**src/rtl/qspi_rx_deser.sv**
```systemverilog
// ============================================================================
//  Module      : qspi_rx_deser
//  Description : Quad SPI receive deserialiser. Packs single/dual/quad lane
//                samples into DATA_W-bit words (MSB- or LSB-first), queues
//                full or flushed partial words in a small output FIFO with a
//                valid/ready handshake.
//                Optional macro QSPI_RX_WORD_CNT_EN adds a saturating count
//                of successfully pushed words on word_cnt_o.
//  Revision    : 1.0 - initial release
// ============================================================================
`default_nettype none

module qspi_rx_deser #(
  parameter int DATA_W     = 32,
  parameter int FIFO_DEPTH = 4
) (
  input  logic                              clk_i,
  input  logic                              rst_i,
  input  logic                              start_i,
  input  logic [1:0]                        mode_i,
  input  logic                              msb_first_i,
  input  logic                              sample_i,
  input  logic [3:0]                        sd_i,
  input  logic                              flush_i,
  output logic [DATA_W-1:0]                 data_o,
  output logic [$clog2(DATA_W+1)-1:0]       bits_o,
  output logic                              valid_o,
  input  logic                              ready_i,
  output logic [$clog2(FIFO_DEPTH+1)-1:0]   level_o,
  output logic                              busy_o,
  output logic                              overrun_o
`ifdef QSPI_RX_WORD_CNT_EN
  ,
  output logic [15:0]                       word_cnt_o
`endif
);

  localparam int CW = $clog2(DATA_W+1);
  localparam int LW = $clog2(FIFO_DEPTH+1);
  localparam int PW = $clog2(FIFO_DEPTH);

  localparam logic [1:0] MODE_SINGLE = 2'b00;
  localparam logic [1:0] MODE_DUAL   = 2'b01;
  localparam logic [1:0] MODE_QUAD   = 2'b10;

  // Latched transaction configuration and shift state
  logic [1:0]        mode_lat;
  logic              msb_lat;
  logic [DATA_W-1:0] shreg;
  logic [CW-1:0]     cnt;

  // Combinational view of this cycle
  logic [1:0]        eff_mode;
  logic              eff_msb;
  logic [DATA_W-1:0] base_sh;
  logic [CW-1:0]     base_cnt;
  logic [CW-1:0]     step;
  logic [DATA_W-1:0] sh_msb;
  logic [DATA_W-1:0] sh_lsb;
  logic              do_sample;
  logic [DATA_W-1:0] sh_after;
  logic [CW-1:0]     cnt_after;
  logic              word_full;
  logic              push;
  logic [DATA_W-1:0] sh_next;
  logic [CW-1:0]     cnt_next;

  // FIFO storage and status
  logic [DATA_W-1:0] fifo_data [FIFO_DEPTH];
  logic [CW-1:0]     fifo_bits [FIFO_DEPTH];
  logic [PW-1:0]     rd_ptr;
  logic [PW-1:0]     wr_ptr;
  logic [LW-1:0]     level;
  logic [LW-1:0]     level_next;
  logic              valid;
  logic              busy;
  logic              overrun;
  logic              pop;
  logic              fifo_full;
  logic              push_ok;
  logic              drop;

  // Shift path: start clears first, then the sample is applied, then a push
  // (full word or flush) empties the shift register.
  always_comb begin
    eff_mode  = start_i ? mode_i      : mode_lat;
    eff_msb   = start_i ? msb_first_i : msb_lat;
    base_sh   = start_i ? '0 : shreg;
    base_cnt  = start_i ? '0 : cnt;
    step      = '0;
    sh_msb    = base_sh;
    sh_lsb    = base_sh;
    case (eff_mode)
      MODE_SINGLE: begin
        step   = CW'(1);
        sh_msb = {base_sh[DATA_W-2:0], sd_i[1]};
        sh_lsb = {sd_i[1], base_sh[DATA_W-1:1]};
      end
      MODE_DUAL: begin
        step   = CW'(2);
        sh_msb = {base_sh[DATA_W-3:0], sd_i[1:0]};
        sh_lsb = {sd_i[1:0], base_sh[DATA_W-1:2]};
      end
      MODE_QUAD: begin
        step   = CW'(4);
        sh_msb = {base_sh[DATA_W-5:0], sd_i};
        sh_lsb = {sd_i, base_sh[DATA_W-1:4]};
      end
      default: begin
        step   = '0;
      end
    endcase
    // Reserved lane mode swallows samples
    do_sample = sample_i && (eff_mode != 2'b11);
    sh_after  = do_sample ? (eff_msb ? sh_msb : sh_lsb) : base_sh;
    cnt_after = do_sample ? (base_cnt + step) : base_cnt;
    word_full = (cnt_after == CW'(DATA_W));
    // A flush on the completing sample pushes just the one full word
    push      = word_full || (flush_i && (cnt_after != '0));
    sh_next   = push ? '0 : sh_after;
    cnt_next  = push ? '0 : cnt_after;
  end

  // FIFO bookkeeping: a pop in the same cycle frees the slot for a push
  always_comb begin
    pop       = valid && ready_i;
    fifo_full = (level == LW'(FIFO_DEPTH));
    push_ok   = push && (!fifo_full || pop);
    drop      = push && !push_ok;
    level_next = level;
    case ({push_ok, pop})
      2'b10:   level_next = level + LW'(1);
      2'b01:   level_next = level - LW'(1);
      default: level_next = level;
    endcase
  end

  // Shift register, bit count and latched configuration
  always_ff @(posedge clk_i or posedge rst_i) begin
    if (rst_i) begin
      mode_lat <= MODE_QUAD;
      msb_lat  <= 1'b1;
      shreg    <= '0;
      cnt      <= '0;
    end else begin
      if (start_i) begin
        mode_lat <= mode_i;
        msb_lat  <= msb_first_i;
      end
      shreg <= sh_next;
      cnt   <= cnt_next;
    end
  end

  // FIFO storage and pointers; entries are cleared on reset so the head reads 0
  always_ff @(posedge clk_i or posedge rst_i) begin
    if (rst_i) begin
      for (int i = 0; i < FIFO_DEPTH; i++) begin
        fifo_data[i] <= '0;
        fifo_bits[i] <= '0;
      end
      rd_ptr <= '0;
      wr_ptr <= '0;
    end else begin
      if (push_ok) begin
        fifo_data[wr_ptr] <= sh_after;
        fifo_bits[wr_ptr] <= cnt_after;
        wr_ptr            <= wr_ptr + PW'(1);
      end
      if (pop) begin
        rd_ptr <= rd_ptr + PW'(1);
      end
    end
  end

  // Registered status flags; a drop in the start cycle still reports overrun
  always_ff @(posedge clk_i or posedge rst_i) begin
    if (rst_i) begin
      level   <= '0;
      valid   <= 1'b0;
      busy    <= 1'b0;
      overrun <= 1'b0;
    end else begin
      level   <= level_next;
      valid   <= (level_next != '0);
      busy    <= (cnt_next != '0);
      overrun <= (overrun && !start_i) || drop;
    end
  end

`ifdef QSPI_RX_WORD_CNT_EN
  logic [15:0] word_cnt;

  // Saturating count of accepted pushes, restarted by each new transaction
  always_ff @(posedge clk_i or posedge rst_i) begin
    if (rst_i) begin
      word_cnt <= '0;
    end else begin
      if (start_i) begin
        word_cnt <= push_ok ? 16'd1 : 16'd0;
      end else if (push_ok && (word_cnt != 16'hFFFF)) begin
        word_cnt <= word_cnt + 16'd1;
      end
    end
  end

  assign word_cnt_o = word_cnt;
`endif

  assign data_o    = fifo_data[rd_ptr];
  assign bits_o    = fifo_bits[rd_ptr];
  assign valid_o   = valid;
  assign level_o   = level;
  assign busy_o    = busy;
  assign overrun_o = overrun;

endmodule

`default_nettype wire

```
**config.mk**
```make
export PLATFORM = asap7
export DESIGN_NAME = qspi_rx_deser
export DESIGN_NICKNAME = d
export VERILOG_FILES = /design/src/rtl/qspi_rx_deser.sv
export SDC_FILE = /design/constraint.sdc
export NUM_CORES = 1
export LEC_CHECK = 0
export ABC_AREA = 1
export BUFFER_PORTS_ARGS = -buffer_cell BUFx2_ASAP7_75t_R
export CELL_PAD_IN_SITES_DETAIL_PLACEMENT = 2
export CELL_PAD_IN_SITES_GLOBAL_PLACEMENT = 2
export CORE_UTILIZATION = 43
export CORNER = BC
export CTS_CLUSTER_SIZE = 40
export DETAILED_ROUTE_END_ITERATION = 8
export GPL_ROUTABILITY_DRIVEN = 1
export HOLD_SLACK_MARGIN = 10.0
export PLACE_DENSITY = 0.86
export REMOVE_ABC_BUFFERS = 1
export SKIP_CTS_REPAIR_TIMING = 1
export SYNTH_ARGS = -nofsm -noshare
export SYNTH_HDL_FRONTEND = slang
export SYNTH_SLANG_ARGS = --single-unit
export TNS_END_PERCENT = 100
```
**constraint.sdc**
```tcl
# times in ps, capacitances in fF
create_clock -name clk_i -period 860 [get_ports clk_i]
set_input_delay 172 -clock clk_i [delete_from_list [all_inputs] [get_ports clk_i]]
set_output_delay 172 -clock clk_i [all_outputs]
set_load 5 [all_outputs]
```
=== Word-level counts from Yosys, hierarchy flattened ===
Cells that the tools add are included.
W data, S select, Z words.

* Bits in writable memories: 0
* Bits in read-only memories: 0
* Memories: 0
* Latch bits: 0
* Output and inout bits: 44
* Flip-flop bits (word level): 203
* Input port bits: 13
* Word-level logic and storage cells: 77

* Order comparisons: 3
* Reduce and logical (&&, ||, !) cells: 17
* Equal/unequal tests: 7
* Multiplexer cells: 25
* Div/mod/pow operators: 0
* Bitwise logic cells: 2
* Add/sub/neg operators: 5
* $mul: 0
* Shift operators: 0

{| class="wikitable"
|+ Operators with widths
! kind !! number
|-
| $mux W32 || 7
|-
| $pmux W32 S3 || 2
|-
| $bwmux W128 || 1
|-
| $bmux W32 S2 || 1
|-
| $demux W32 S2 || 1
|-
| $mux W6 || 6
|-
| $bwmux W24 || 1
|-
| $bmux W6 S2 || 1
|-
| $demux W6 S2 || 1
|-
| $reduce_bool A6 Y1 || 2
|-
| $pmux W3 S3 || 1
|-
| $logic_and A1 B1 Y1 || 7
|-
| $add A6 B6 Y6 || 1
|-
| $eq A6 B6 Y1 const B || 1
|-
| $ge A3 B3 Y1 const B || 2
|-
| $not A2 Y3 || 2
|-
| $pmux W3 S2 || 1
|-
| $add A2 B1 Y2 const B || 2
|-
| $eq A2 B1 Y1 const B || 2
|-
| $eq A2 B2 Y1 const B || 2
|-
| $add A3 B1 Y3 const B || 1
|-
| $eq A3 B3 Y1 const B || 1
|-
| $logic_not A1 Y1 || 3
|-
| $logic_or A1 B1 Y1 || 3
|-
| other kinds (7) || 7
|}

=== Longest topological paths before layout ===
Gate-level depths: netlist of the first run.

* Depth after elaboration: 12
* Depth in mapped cells: 17
* Gate-level depth less buffers: 15

=== Least setup slack after synthesis of the first run ===
Ideal clock, no wire load.

* Path kind: in2reg
* From: input port start_i
* To: register valid, in the netlist valid_o
* Data arrival time: 457.8 ps
* Path slack: 387.2 ps
* Buffers on the path: 1
* Setup time: 15.0 ps
* Stages: 15
* Data required time: 845.0 ps
* Cell sequence: BUFx6f -> NAND2x2 -> OAI21x1 -> AOI211x1 -> NOR2x2 -> OAI21x1 -> INVx2 -> OAI21x1 -> NOR3x1 -> OAI21x1 -> FAx1 -> AOI21x1 -> NOR2x1 -> NOR2x1 -> NAND2x1

* Word-level cells in the longest chain between the ends: 12
* Elaborated cells on any way between the ends: 19
* Those cells by class: 1 x add/sub; 6 x eq/ne; 5 x mux; 7 x reduce/logical

{| class="wikitable"
|+ RTL lines
! element !! line !! RTL
|-
| start: declaration || 19 || <nowiki>input logic start_i,</nowiki>
|-
| $mux W2 || -- ||
|-
| $eq A2 B2 Y1 (tied with other cells) || 93 || <nowiki>case (eff_mode)</nowiki>
|-
| $pmux W3 S3 || 93 ||
|-
| $add A6 B6 Y6 || 116 || <nowiki>cnt_after = do_sample ? (base_cnt + step) : base_cnt;</nowiki>
|-
| $mux W6 (*) || 116 ||
|-
| $reduce_bool A6 Y1 || 119 || <nowiki>push = word_full || (flush_i && (cnt_after != '0));</nowiki>
|-
| $logic_and A1 B1 Y1 || 119 ||
|-
| $logic_or A1 B1 Y1 (*) || 119 ||
|-
| $logic_and A1 B1 Y1 (*) || 128 || <nowiki>push_ok = push && (!fifo_full || pop);</nowiki>
|-
| $eq A2 B1 Y1 or $eq A2 B2 Y1 (tied branches) || 131 || <nowiki>case ({push_ok, pop})</nowiki>
|-
| $pmux W3 S2 (*) || 131 ||
|-
| net level_next[1] || 74 || <nowiki>logic [LW-1:0] level_next;</nowiki>
|-
| $reduce_bool A3 Y1 (*) || 185 || <nowiki>valid <= (level_next != '0);</nowiki>
|-
| end signal: assignment || 185 ||
|-
| end: declaration || 75 || <nowiki>logic valid;</nowiki>
|}

Mark *: on every way through the listed nets, which the timed path passes. The rest lies on a longest branch.
A chain may end at the register's enable or synchronous reset.

=== Worst setup path after layout of the first run ===
* From: register rd_ptr[1]
* To: output port data_o[20]

* Word-level cells in the longest chain between the ends: 4

{| class="wikitable"
|+ RTL lines
! element !! line !! RTL
|-
| start: declaration || 71 || <nowiki>logic [PW-1:0] rd_ptr;</nowiki>
|-
| start signal: assignment || 171 || <nowiki>rd_ptr <= rd_ptr + PW'(1);</nowiki>
|-
| $not A2 Y3 (implied by the code) || 210 || <nowiki>assign data_o = fifo_data[rd_ptr];</nowiki>
|-
| $bmux W32 S2 || 210 ||
|-
| $mux W32 (implied by the code) (2 in series) || 210 ||
|-
| end: declaration || 25 || <nowiki>output logic [DATA_W-1:0] data_o,</nowiki>
|}

No other way between the ends. The select of a mux whose other input is x is not followed.

==> results of run 1 <==
==> through the flow <==
| stage | util, % | hold WS, ps | total power, mW |
|---|---|---|---|
| 6_report | 47.76 | 47.84 | 1.898 |
| 5_1_grt | 47.76 | 49.34 | 1.968 |
| 4_1_cts | 47.76 | 47.91 | 1.910 |
| 3_5_place_dp | 46.14 | 47.28 | 1.599 |
| 3_3_place_gp | 46.14 | 47.18 | 1.583 |
| 2_1_floorplan | - | 46.09 | 1.435 |
==> per-layer routing <==
| layer | GRT usage, % | vias up | part of all wire, % |
|---|---|---|---|
| M1 | - | 4413 | - |
| M2 | 23.72 | 7145 | 39 |
| M3 | 22.12 | 520 | 52 |
| M4 | 1.588 | 77 | 6.8 |
| M5 | 1.473 | 0 | 1.7 |
| M6 | 0 | 0 | 0 |
| M7 | 0 | - | 0 |
==> report_power, final <==
group,total (mW),internal (mW),switching (mW),leakage (nW)
clock network,0.308,0.182,0.126,5.28
registers,0.640,0.533,0.108,22.8
logic,0.950,0.443,0.507,63.2
==> synthesized netlist by cell type (2+ instances only) <==
cell	instances	area [sq um]
AO21x1	234	20.47
DFFASRHQNx1	203	76.95
NAND2x1	126	11.02
NOR2x1	111	9.710
AND3x1	108	9.448
BUFx2	79	5.759
OA21x2	79	8.063
AND2x2	62	5.424
OR4x1	60	6.124
INVx1	53	2.318
AO32x1	28	3.266
OAI21x1	14	1.633
AOI21x1	13	1.516
BUFx3	11	0.9623
XOR2x2	10	1.604
NAND3x1	5	0.8019
BUFx6f	4	0.5832
XNOR2x2	3	0.4811
AND3x4	2	0.4082
AO22x1	2	0.2624
BUFx12f	2	0.5249
NOR2x2	2	0.2916
NOR3x1	2	0.3208
OR3x1	2	0.1750
==> registers in the layout (all words and copies together) (netlist names) <==
name	cells
fifo_data	128
shreg	32
fifo_bits	24
cnt	6
level_o	3
mode_lat	2
rd_ptr	2
wr_ptr	2
busy_o	1
msb_lat	1
overrun_o	1
valid_o	1
==> worst min-delay path by stage <==
stage / start / end / slack [ps] / depth (start not counted)
floorplan: fifo_bits[12] / fifo_bits[12] / 46 / 2
global placement: fifo_bits[19] / fifo_bits[19] / 47 / 2
detailed placement: fifo_data[102] / fifo_data[102] / 47 / 2
CTS: fifo_data[102] / fifo_data[102] / 48 / 2
global route: fifo_data[110] / fifo_data[110] / 49 / 2
finish: fifo_data[87] / fifo_data[87] / 48 / 2
==> logic make-up (layout without fill, tap and decap cells) <==
group	count (synthesis)	in the layout	synth area share, %
fa+ha+maj	1	1	0.1203
xor+xnor	13	13	1.229
flops	203	203	45.37
compound gates	373	373	21.02
simple gates	484	484	26.15
buf+inv	151	167	6.086
other cells	1	203	0.02579
==> critical path, stage by stage, from the launching register on <==
cell and delay (ps):
DFFASRHQNx1 39, BUFx3 31, INVx2 82, BUFx3 51, AO21x1 22, AO21x1 17, NAND2x1 8, BUFx2 20
==> final cells by class <==
type	count	area (sq um)	area share, %
repair buffers	69	5.336	2.860
well taps	146	4.257	2.282
multi-input cells	871	82.36	44.15
inverters	54	2.435	1.305
clock buffers	44	6.328	3.392
flip-flops and latches	203	76.95	41.25
tie cells	203	8.879	4.760
==> flow_summary.json, run 1 <==
{
  "status": "complete, no violations",
  "rows": 73,
  "track_usage_pct": 10.09,
  "netlist_area_sq_um": 169.6,
  "final_cell_mix": "234 x AO21x1, 203 x DFFASRHQNx1, 203 x TIEHIx1",
  "hold_violations": 0,
  "yosysSeqAreaShare_pct": 45.37,
  "port_buffers": 56,
  "core_area_sq_um": 390.6,
  "drc": 0,
  "cts_inserted_buffers": 24,
  "drtIter0Drc": 491,
  "rr_startpoint": "mode_lat[0]",
  "pin_count": 57,
  "reg2reg_depth": 12,
  "path_class": "flip-flop to output port",
  "timing.max_cap.violations": 0,
  "grt_max_degree": 86,
  "nets": 1440,
  "wl_m2_um": 1577,
  "grt-ovfl-total": 0,
  "antennaDiodeCount": 0,
  "power_leakage_nw": 91.26,
  "avgSynthCellArea_sq_um": 0.1383,
  "crit_start": "rd_ptr[1]",
  "setup_viol": 0,
  "ys_seq_elements": 203,
  "drive_gt1_share_pct": 19.46,
  "drtPass1Iterations": 4,
  "dr_wl_m3_um": 2101,
  "rsz0062_at_grt": "no",
  "netlist-cell-type-count": 35,
  "syn2layout_area_growth_pct": 9.989,
  "die_y_um": 21.86,
  "stdcell_count": 1590,
  "worst_slew_pin_slew_ps": 276.1,
  "htree_levels": 1,
  "max_freq_ghz": 1.741,
  "fin_crit_ps": 574.3,
  "m4_length_um": 272,
  "crit_end": "data_o[20]",
  "regToRegSetupSlack_ps": 407,
  "gp_congestion": 0.5414,
  "vias_per_cell": 7.645,
  "worstPathArrival_ps": 402,
  "hp-class": "flip-flop to flip-flop",
  "design_area_sq_um": 186.6,
  "clk_pin_slew_ps": 12,
  "die_width_um": 21.86,
  "setup_slack_ps": 285.7,
  "endpoint_kind": "output port",
  "initial_utilization_pct": 43.42,
  "placed_cells": 1546,
  "routed-via-count": 12160,
  "required_ps": 688,
  "dieArea_sq_um": 477.9,
  "grt_pass1_wl_um": 6343,
  "slew_violations": 0,
  "grt_pass1_vias": 11770,
  "peakVddDrop_uv": 2674,
  "fillers": 2527,
  "routed_wl_um": 4020,
  "path_max_fanout": 60,
  "ant_nets": 0,
  "slew_headroom_pct": 13.72,
  "synth_async_sr_flop_share_pct": 100.0,
  "synth_cells": 1226,
  "worst_setup_path_start_kind": "flip-flop",
  "r2r_end": "fifo_data[90]",
  "clk_path_buf_depth": 3,
  "insertion_delay_ps": 72,
  "detail_route.wl_per_cell_um": 2.528,
  "dp_hpwl_um": 2576,
  "placed_area_sq_um": 180.2,
  "cts_tree": "done",
  "cts_num_sinks": 203,
  "skew_ps": 5.264,
  "powerDensity_nw_per_um2": 10170,
  "final.period_utilization_pct": 66.78,
  "final_common_cell": "AO21x1",
  "fin_tns_setup_ps": 0,
  "cts-root-buf": "BUFx4",
  "ys_warn_count": 1,
  "ys.flop_type": "DFFASRHQNx1",
  "dp_slack_ps": 213.9
}
No activity file was read; power rests on OpenSTA's default activity.
==> run 2: changes to the inputs <==
ABC_AREA = 0   (was 1)
CORE_UTILIZATION = 38   (was 43)
PLACE_DENSITY = 0.81   (was 0.86)
clock period = 480 ps   (was 860 ps; I/O delays follow)
==> flow_summary.json, run 2 <==
{
  "status": "complete, no violations",
  "gp_congestion": 0.5412,
  "insertion_delay_ps": 62,
  "fillers": 2871,
  "vias_per_cell": 7.431,
  "powerDensity_nw_per_um2": 17830,
  "drive_gt1_share_pct": 28.68,
  "routed-via-count": 12470,
  "slew_violations": 0,
  "cts-root-buf": "BUFx8",
  "yosysSeqAreaShare_pct": 43.44,
  "synth.most_common_cell": "DFFASRHQNx1",
  "clk_path_buf_depth": 3,
  "placed_area_sq_um": 190.6,
  "final.period_utilization_pct": 85.27,
  "power_leakage_nw": 100.9,
  "cts_inserted_buffers": 13,
  "endpoint_kind": "flip-flop",
  "dp_hpwl_um": 2792,
  "grt_pass1_vias": 12160,
  "placed_cells": 1657,
  "clk_pin_slew_ps": 15,
  "grt-ovfl-total": 0,
  "top_register": "fifo_data",
  "routed_wl_um": 4112,
  "synth_cells": 1305,
  "antennaDiodeCount": 0,
  "grt_pass1_wl_um": 6471,
  "stdcell_count": 1678,
  "dieArea_sq_um": 556.5,
  "port_buffers": 56,
  "dp_slack_ps": 33.14,
  "path_class": "input port to flip-flop",
  "synth_area_leaders": "DFFASRHQNx1 43%, NAND2x1 6.4%, OA21x2 6.3%, OR3x1 5.0%, AND2x2 4.9%",
  "worst_slew_pin_slew_ps": 198.0,
  "die_width_um": 23.59,
  "largest_register_ffs": 128,
  "synth_async_sr_flop_share_pct": 100.0,
  "die_y_um": 23.59,
  "track_usage_pct": 8.812,
  "drtPass1Iterations": 4,
  "ff_latch_area_sq_um": 76.95,
  "syn2layout_area_growth_pct": 10.26,
  "required_ps": 524,
  "reg.largest.list": "fifo_data (128), shreg (32), fifo_bits (24)",
  "grt_max_degree": 70,
  "skew_ps": 6.070,
  "core_area_sq_um": 459.6,
  "max_freq_ghz": 2.443,
  "final_cell_mix": "203 x DFFASRHQNx1, 203 x TIEHIx1, 129 x NAND2x1",
  "peakVddDrop_uv": 8313,
  "setup_slack_ps": 70.72,
  "fin_crit_ps": 409.3,
  "utilization_pct": 42.50,
  "ys_warn_count": 1,
  "ant_nets": 0,
  "htree_levels": 1,
  "avgSynthCellArea_sq_um": 0.1357,
  "yosys-top-cells-count": "203 x DFFASRHQNx1, 129 x NAND2x1, 109 x OA21x2",
  "cts_tree": "done",
  "p_total_mw": 3.482,
  "path_max_fanout": 46,
  "synth_top_cell_by_area": "DFFASRHQNx1",
  "nets": 1528,
  "drc": 0,
  "worstPathArrival_ps": 453,
  "cts_num_sinks": 203,
  "hp-class": "flip-flop to flip-flop",
  "hold_violations": 0,
  "design_area_sq_um": 195.3,
  "timing.max_cap.violations": 0,
  "netlist_area_sq_um": 177.1,
  "synth_top_cell_area_share_pct": 43.44,
  "setup_viol": 0,
  "initial_utilization_pct": 38.54,
  "drtIter0Drc": 269,
  "netlist-cell-type-count": 36,
  "ys_seq_elements": 203,
  "rows": 79,
  "multi_input_area_sq_um": 87.28,
  "pin_count": 57,
  "detail_route.wl_per_cell_um": 2.451,
  "rsz0062_at_grt": "no",
  "ys.flop_type": "DFFASRHQNx1",
  "worst_setup_path_start_kind": "input port",
  "slew_headroom_pct": 38.12
}
-- run 2: cell count changes after synthesis, moves of 21 or more --
cell	change
AO21x1	-138
OR3x1	+99
AND3x1	-91
AOI21x1	+60
OR4x1	-56
INVx1	+50
OA211x2	+48
OR2x2	+46
AND4x1	+42
AND2x2	+37
OA21x2	+30
AO32x1	-21
NOR2x1	-21
-- run 2: cell families (layout without fill, tap and decap cells) --
kind of cell / Yosys count / in the layout / share of synthesized area [%]
DFF: 203 / 203 / 43.44
and+or+nand+nor: 540 / 540 / 27.43
other: 1 / 203 / 0.02469
AOI/OAI and AO/OA: 349 / 349 / 20.98
buffers and inverters: 203 / 216 / 7.276
adders and majority gates: 1 / 1 / 0.1152
xor gates and xnor gates: 8 / 8 / 0.7243
-- run 2: cell type report --
class | count | area share, %
timing repair buffer | 92 | 4.270
multi-input combinational | 898 | 44.69
tie | 203 | 4.546
clock inverter | 5 | 0.2240
inverter | 103 | 2.322
clock buffer | 16 | 2.187
sequential | 203 | 39.40
tap | 158 | 2.359
-- run 2: path summary, 6_finish.rpt --
check | start | end | slack, ps | depth (start not counted)
min in group asynchronous | rst_i | fifo_bits[18] | 64 | 2
worst min register to register | fifo_data[78] | fifo_data[78] | 39 | 1
worst max register to register | mode_lat[0] | fifo_data[124] | 85 | 10
max in group asynchronous | rst_i | fifo_data[75] | 310 | 3
worst max-delay path | start_i | fifo_data[124] | 71 | 11
worst min-delay path | fifo_data[78] | fifo_data[78] | 39 | 1
-- run 2: critical path: stages --
cell and delay, ps:
BUFx2 28, INVx1 31, OA211x2 41, OR3x2 33, OR3x1 31, AO211x2 23
AOI22x1 15, BUFx3 23, AND3x2 29, BUFx24 22, OA21x2 30
-- run 2: where the power goes --
group / total, mW / internal [mW] / switching (mW)
clock: 0.495 / 0.255 / 0.240
sequential: 1.21 / 1.02 / 0.191
combinational: 1.78 / 0.830 / 0.946
total: 3.48 / 2.11 / 1.38
-- run 2: routing by layer --
metal | global-route usage (%) | part of all wire [%] | up-vias | wire (um)
M4 | 1.310 | 5.7 | 48 | 235
M5 | 0.7976 | 1.0 | 0 | 43
M3 | 19.80 | 53 | 441 | 2195
M6 | 0 | 0 | 0 | 0
M2 | 20.62 | 40 | 7392 | 1637
M1 | - | - | 4588 | -
M7 | 0 | 0 | - | 0
-- run 2: through the flow --
step	setup TNS, ps	hold slack, ps
floorplan	-30579	38.36
global placement	0	39.36
detailed placement	0	39.85
CTS	0	40.02
global route	0	40.78
finish	0	39.49
==> run 3: changes to the inputs <==
PLACE_DENSITY = not set   (was 0.81)
PLACE_DENSITY_LB_ADDON = 0.1   (was not set)
REMOVE_ABC_BUFFERS = not set   (was 1)
==> flow_summary.json, run 3 (synthesized netlist as in run 2, its figures left out) <==
{
  "grt_pass1_wl_um": 6719,
  "fin_crit_ps": 406.2,
  "worst_setup_path_start_kind": "flip-flop",
  "final_cell_mix": "203 x DFFASRHQNx1, 203 x TIEHIx1, 129 x NAND2x1",
  "max_stage_delay_ps": 70,
  "status": "complete, no violations",
  "peakVddDrop_uv": 7408,
  "path_class": "flip-flop to output port",
  "die_y_um": 23.59,
  "dieArea_sq_um": 556.5,
  "ant_nets": 0,
  "cts_num_sinks": 203,
  "vias_per_cell": 7.432,
  "endpoint_kind": "output port",
  "syn2layout_area_growth_pct": 10.62,
  "skew_ps": 7.092,
  "slew_violations": 0,
  "worstPathArrival_ps": 310,
  "dp_hpwl_um": 2947,
  "clk_pin_slew_ps": 14,
  "port_buffers": 56,
  "cpLargestDelayFamily": "compound AO/OA/AOI/OAI gates",
  "utilization_pct": 42.64,
  "core_area_sq_um": 459.6,
  "timing.max_cap.violations": 0,
  "grt_max_degree": 84,
  "slowest_stage": "OA211x2",
  "required_ps": 384,
  "setup_viol": 0,
  "max_freq_ghz": 2.462,
  "nets": 1531,
  "path_max_fanout": 38,
  "hold_violations": 0,
  "rsz0062_at_grt": "no",
  "drive_gt1_share_pct": 28.87,
  "reg.largest.list": "fifo_data (128), shreg (32), fifo_bits (24)",
  "powerDensity_nw_per_um2": 18090,
  "path_buf_inv": 2,
  "track_usage_pct": 9.320,
  "slew_headroom_pct": 21.62,
  "largest_register_ffs": 128,
  "drtPass1Iterations": 5,
  "timing.hold.ws_ps": 39.53,
  "htree_levels": 1,
  "cts-root-buf": "BUFx8",
  "drtIter0Drc": 249,
  "gp_congestion": 0.5568,
  "die_width_um": 23.59,
  "pin_count": 57,
  "stdcell_count": 1682,
  "cts_inserted_buffers": 14,
  "routed_wl_um": 4338,
  "top_register": "fifo_data",
  "worst_slew_pin_slew_ps": 250.8,
  "fin_tns_setup_ps": 0,
  "grt_pass1_vias": 11930,
  "crit_chain": "INVx1 > OA211x2 > AO21x1 > BUFx2",
  "clk_path_buf_depth": 3,
  "grt-ovfl-total": 0,
  "initial_utilization_pct": 38.54,
  "routed-via-count": 12500,
  "cts_tree": "done",
  "final.period_utilization_pct": 84.63,
  "hp-class": "flip-flop to flip-flop",
  "drc": 0,
  "antennaDiodeCount": 0,
  "power_leakage_nw": 101.7,
  "detail_route.wl_per_cell_um": 2.579,
  "rows": 79,
  "placed_cells": 1659,
  "insertion_delay_ps": 64
}
==> run 3: per-layer routing <==
layer	wire length, um	track usage [%]
M5	71	1.157
M2	1830	22.57
M6	0	0
M3	2241	20.29
M7	0	0
M4	194	1.095
==> run 3: worst paths after layout <==
| check | from | endpoint | slack, ps | cells after the start |
|---|---|---|---|---|
| max | rd_ptr[1] | data_o[21] | 74 | 4 |
| min | fifo_bits[7] | fifo_bits[7] | 40 | 1 |
| max reg2reg | mode_lat[0] | valid_o | 111 | 12 |
| min reg2reg | fifo_bits[7] | fifo_bits[7] | 40 | 1 |
| max in group asynchronous | rst_i | mode_lat[1] | 315 | 2 |
| min in group asynchronous | rst_i | fifo_data[71] | 55 | 2 |
==> run 3: through the flow <==
stage / total power, mW / worst slack (ps) / instance area [sq um]
5_1_grt: 3.680 / 58.75 / 195.9
4_1_cts: 3.572 / 74.88 / 195.9
6_report: 3.545 / 73.76 / 195.9
2_1_floorplan: 2.722 / 101.8 / 186.0
3_3_place_gp: 2.997 / 33.85 / 190.4
3_5_place_dp: 3.018 / 28.71 / 190.4
==> run 3: power by group <==
group	switching, mW	internal (mW)	leakage (nW)
clock network	0.252	0.302	5.44
registers	0.187	1.02	23.6
logic	0.961	0.823	72.6
==> run 3: final cells by class <==
class	instances	area [sq um]
tap	158	4.607
sequential	203	76.95
clock inverter	5	0.5540
inverter	103	4.549
multi-input combinational	898	87.28
clock buffer	18	5.016
fill	2928	263.6
timing repair buffer	94	8.106
tie	203	8.879
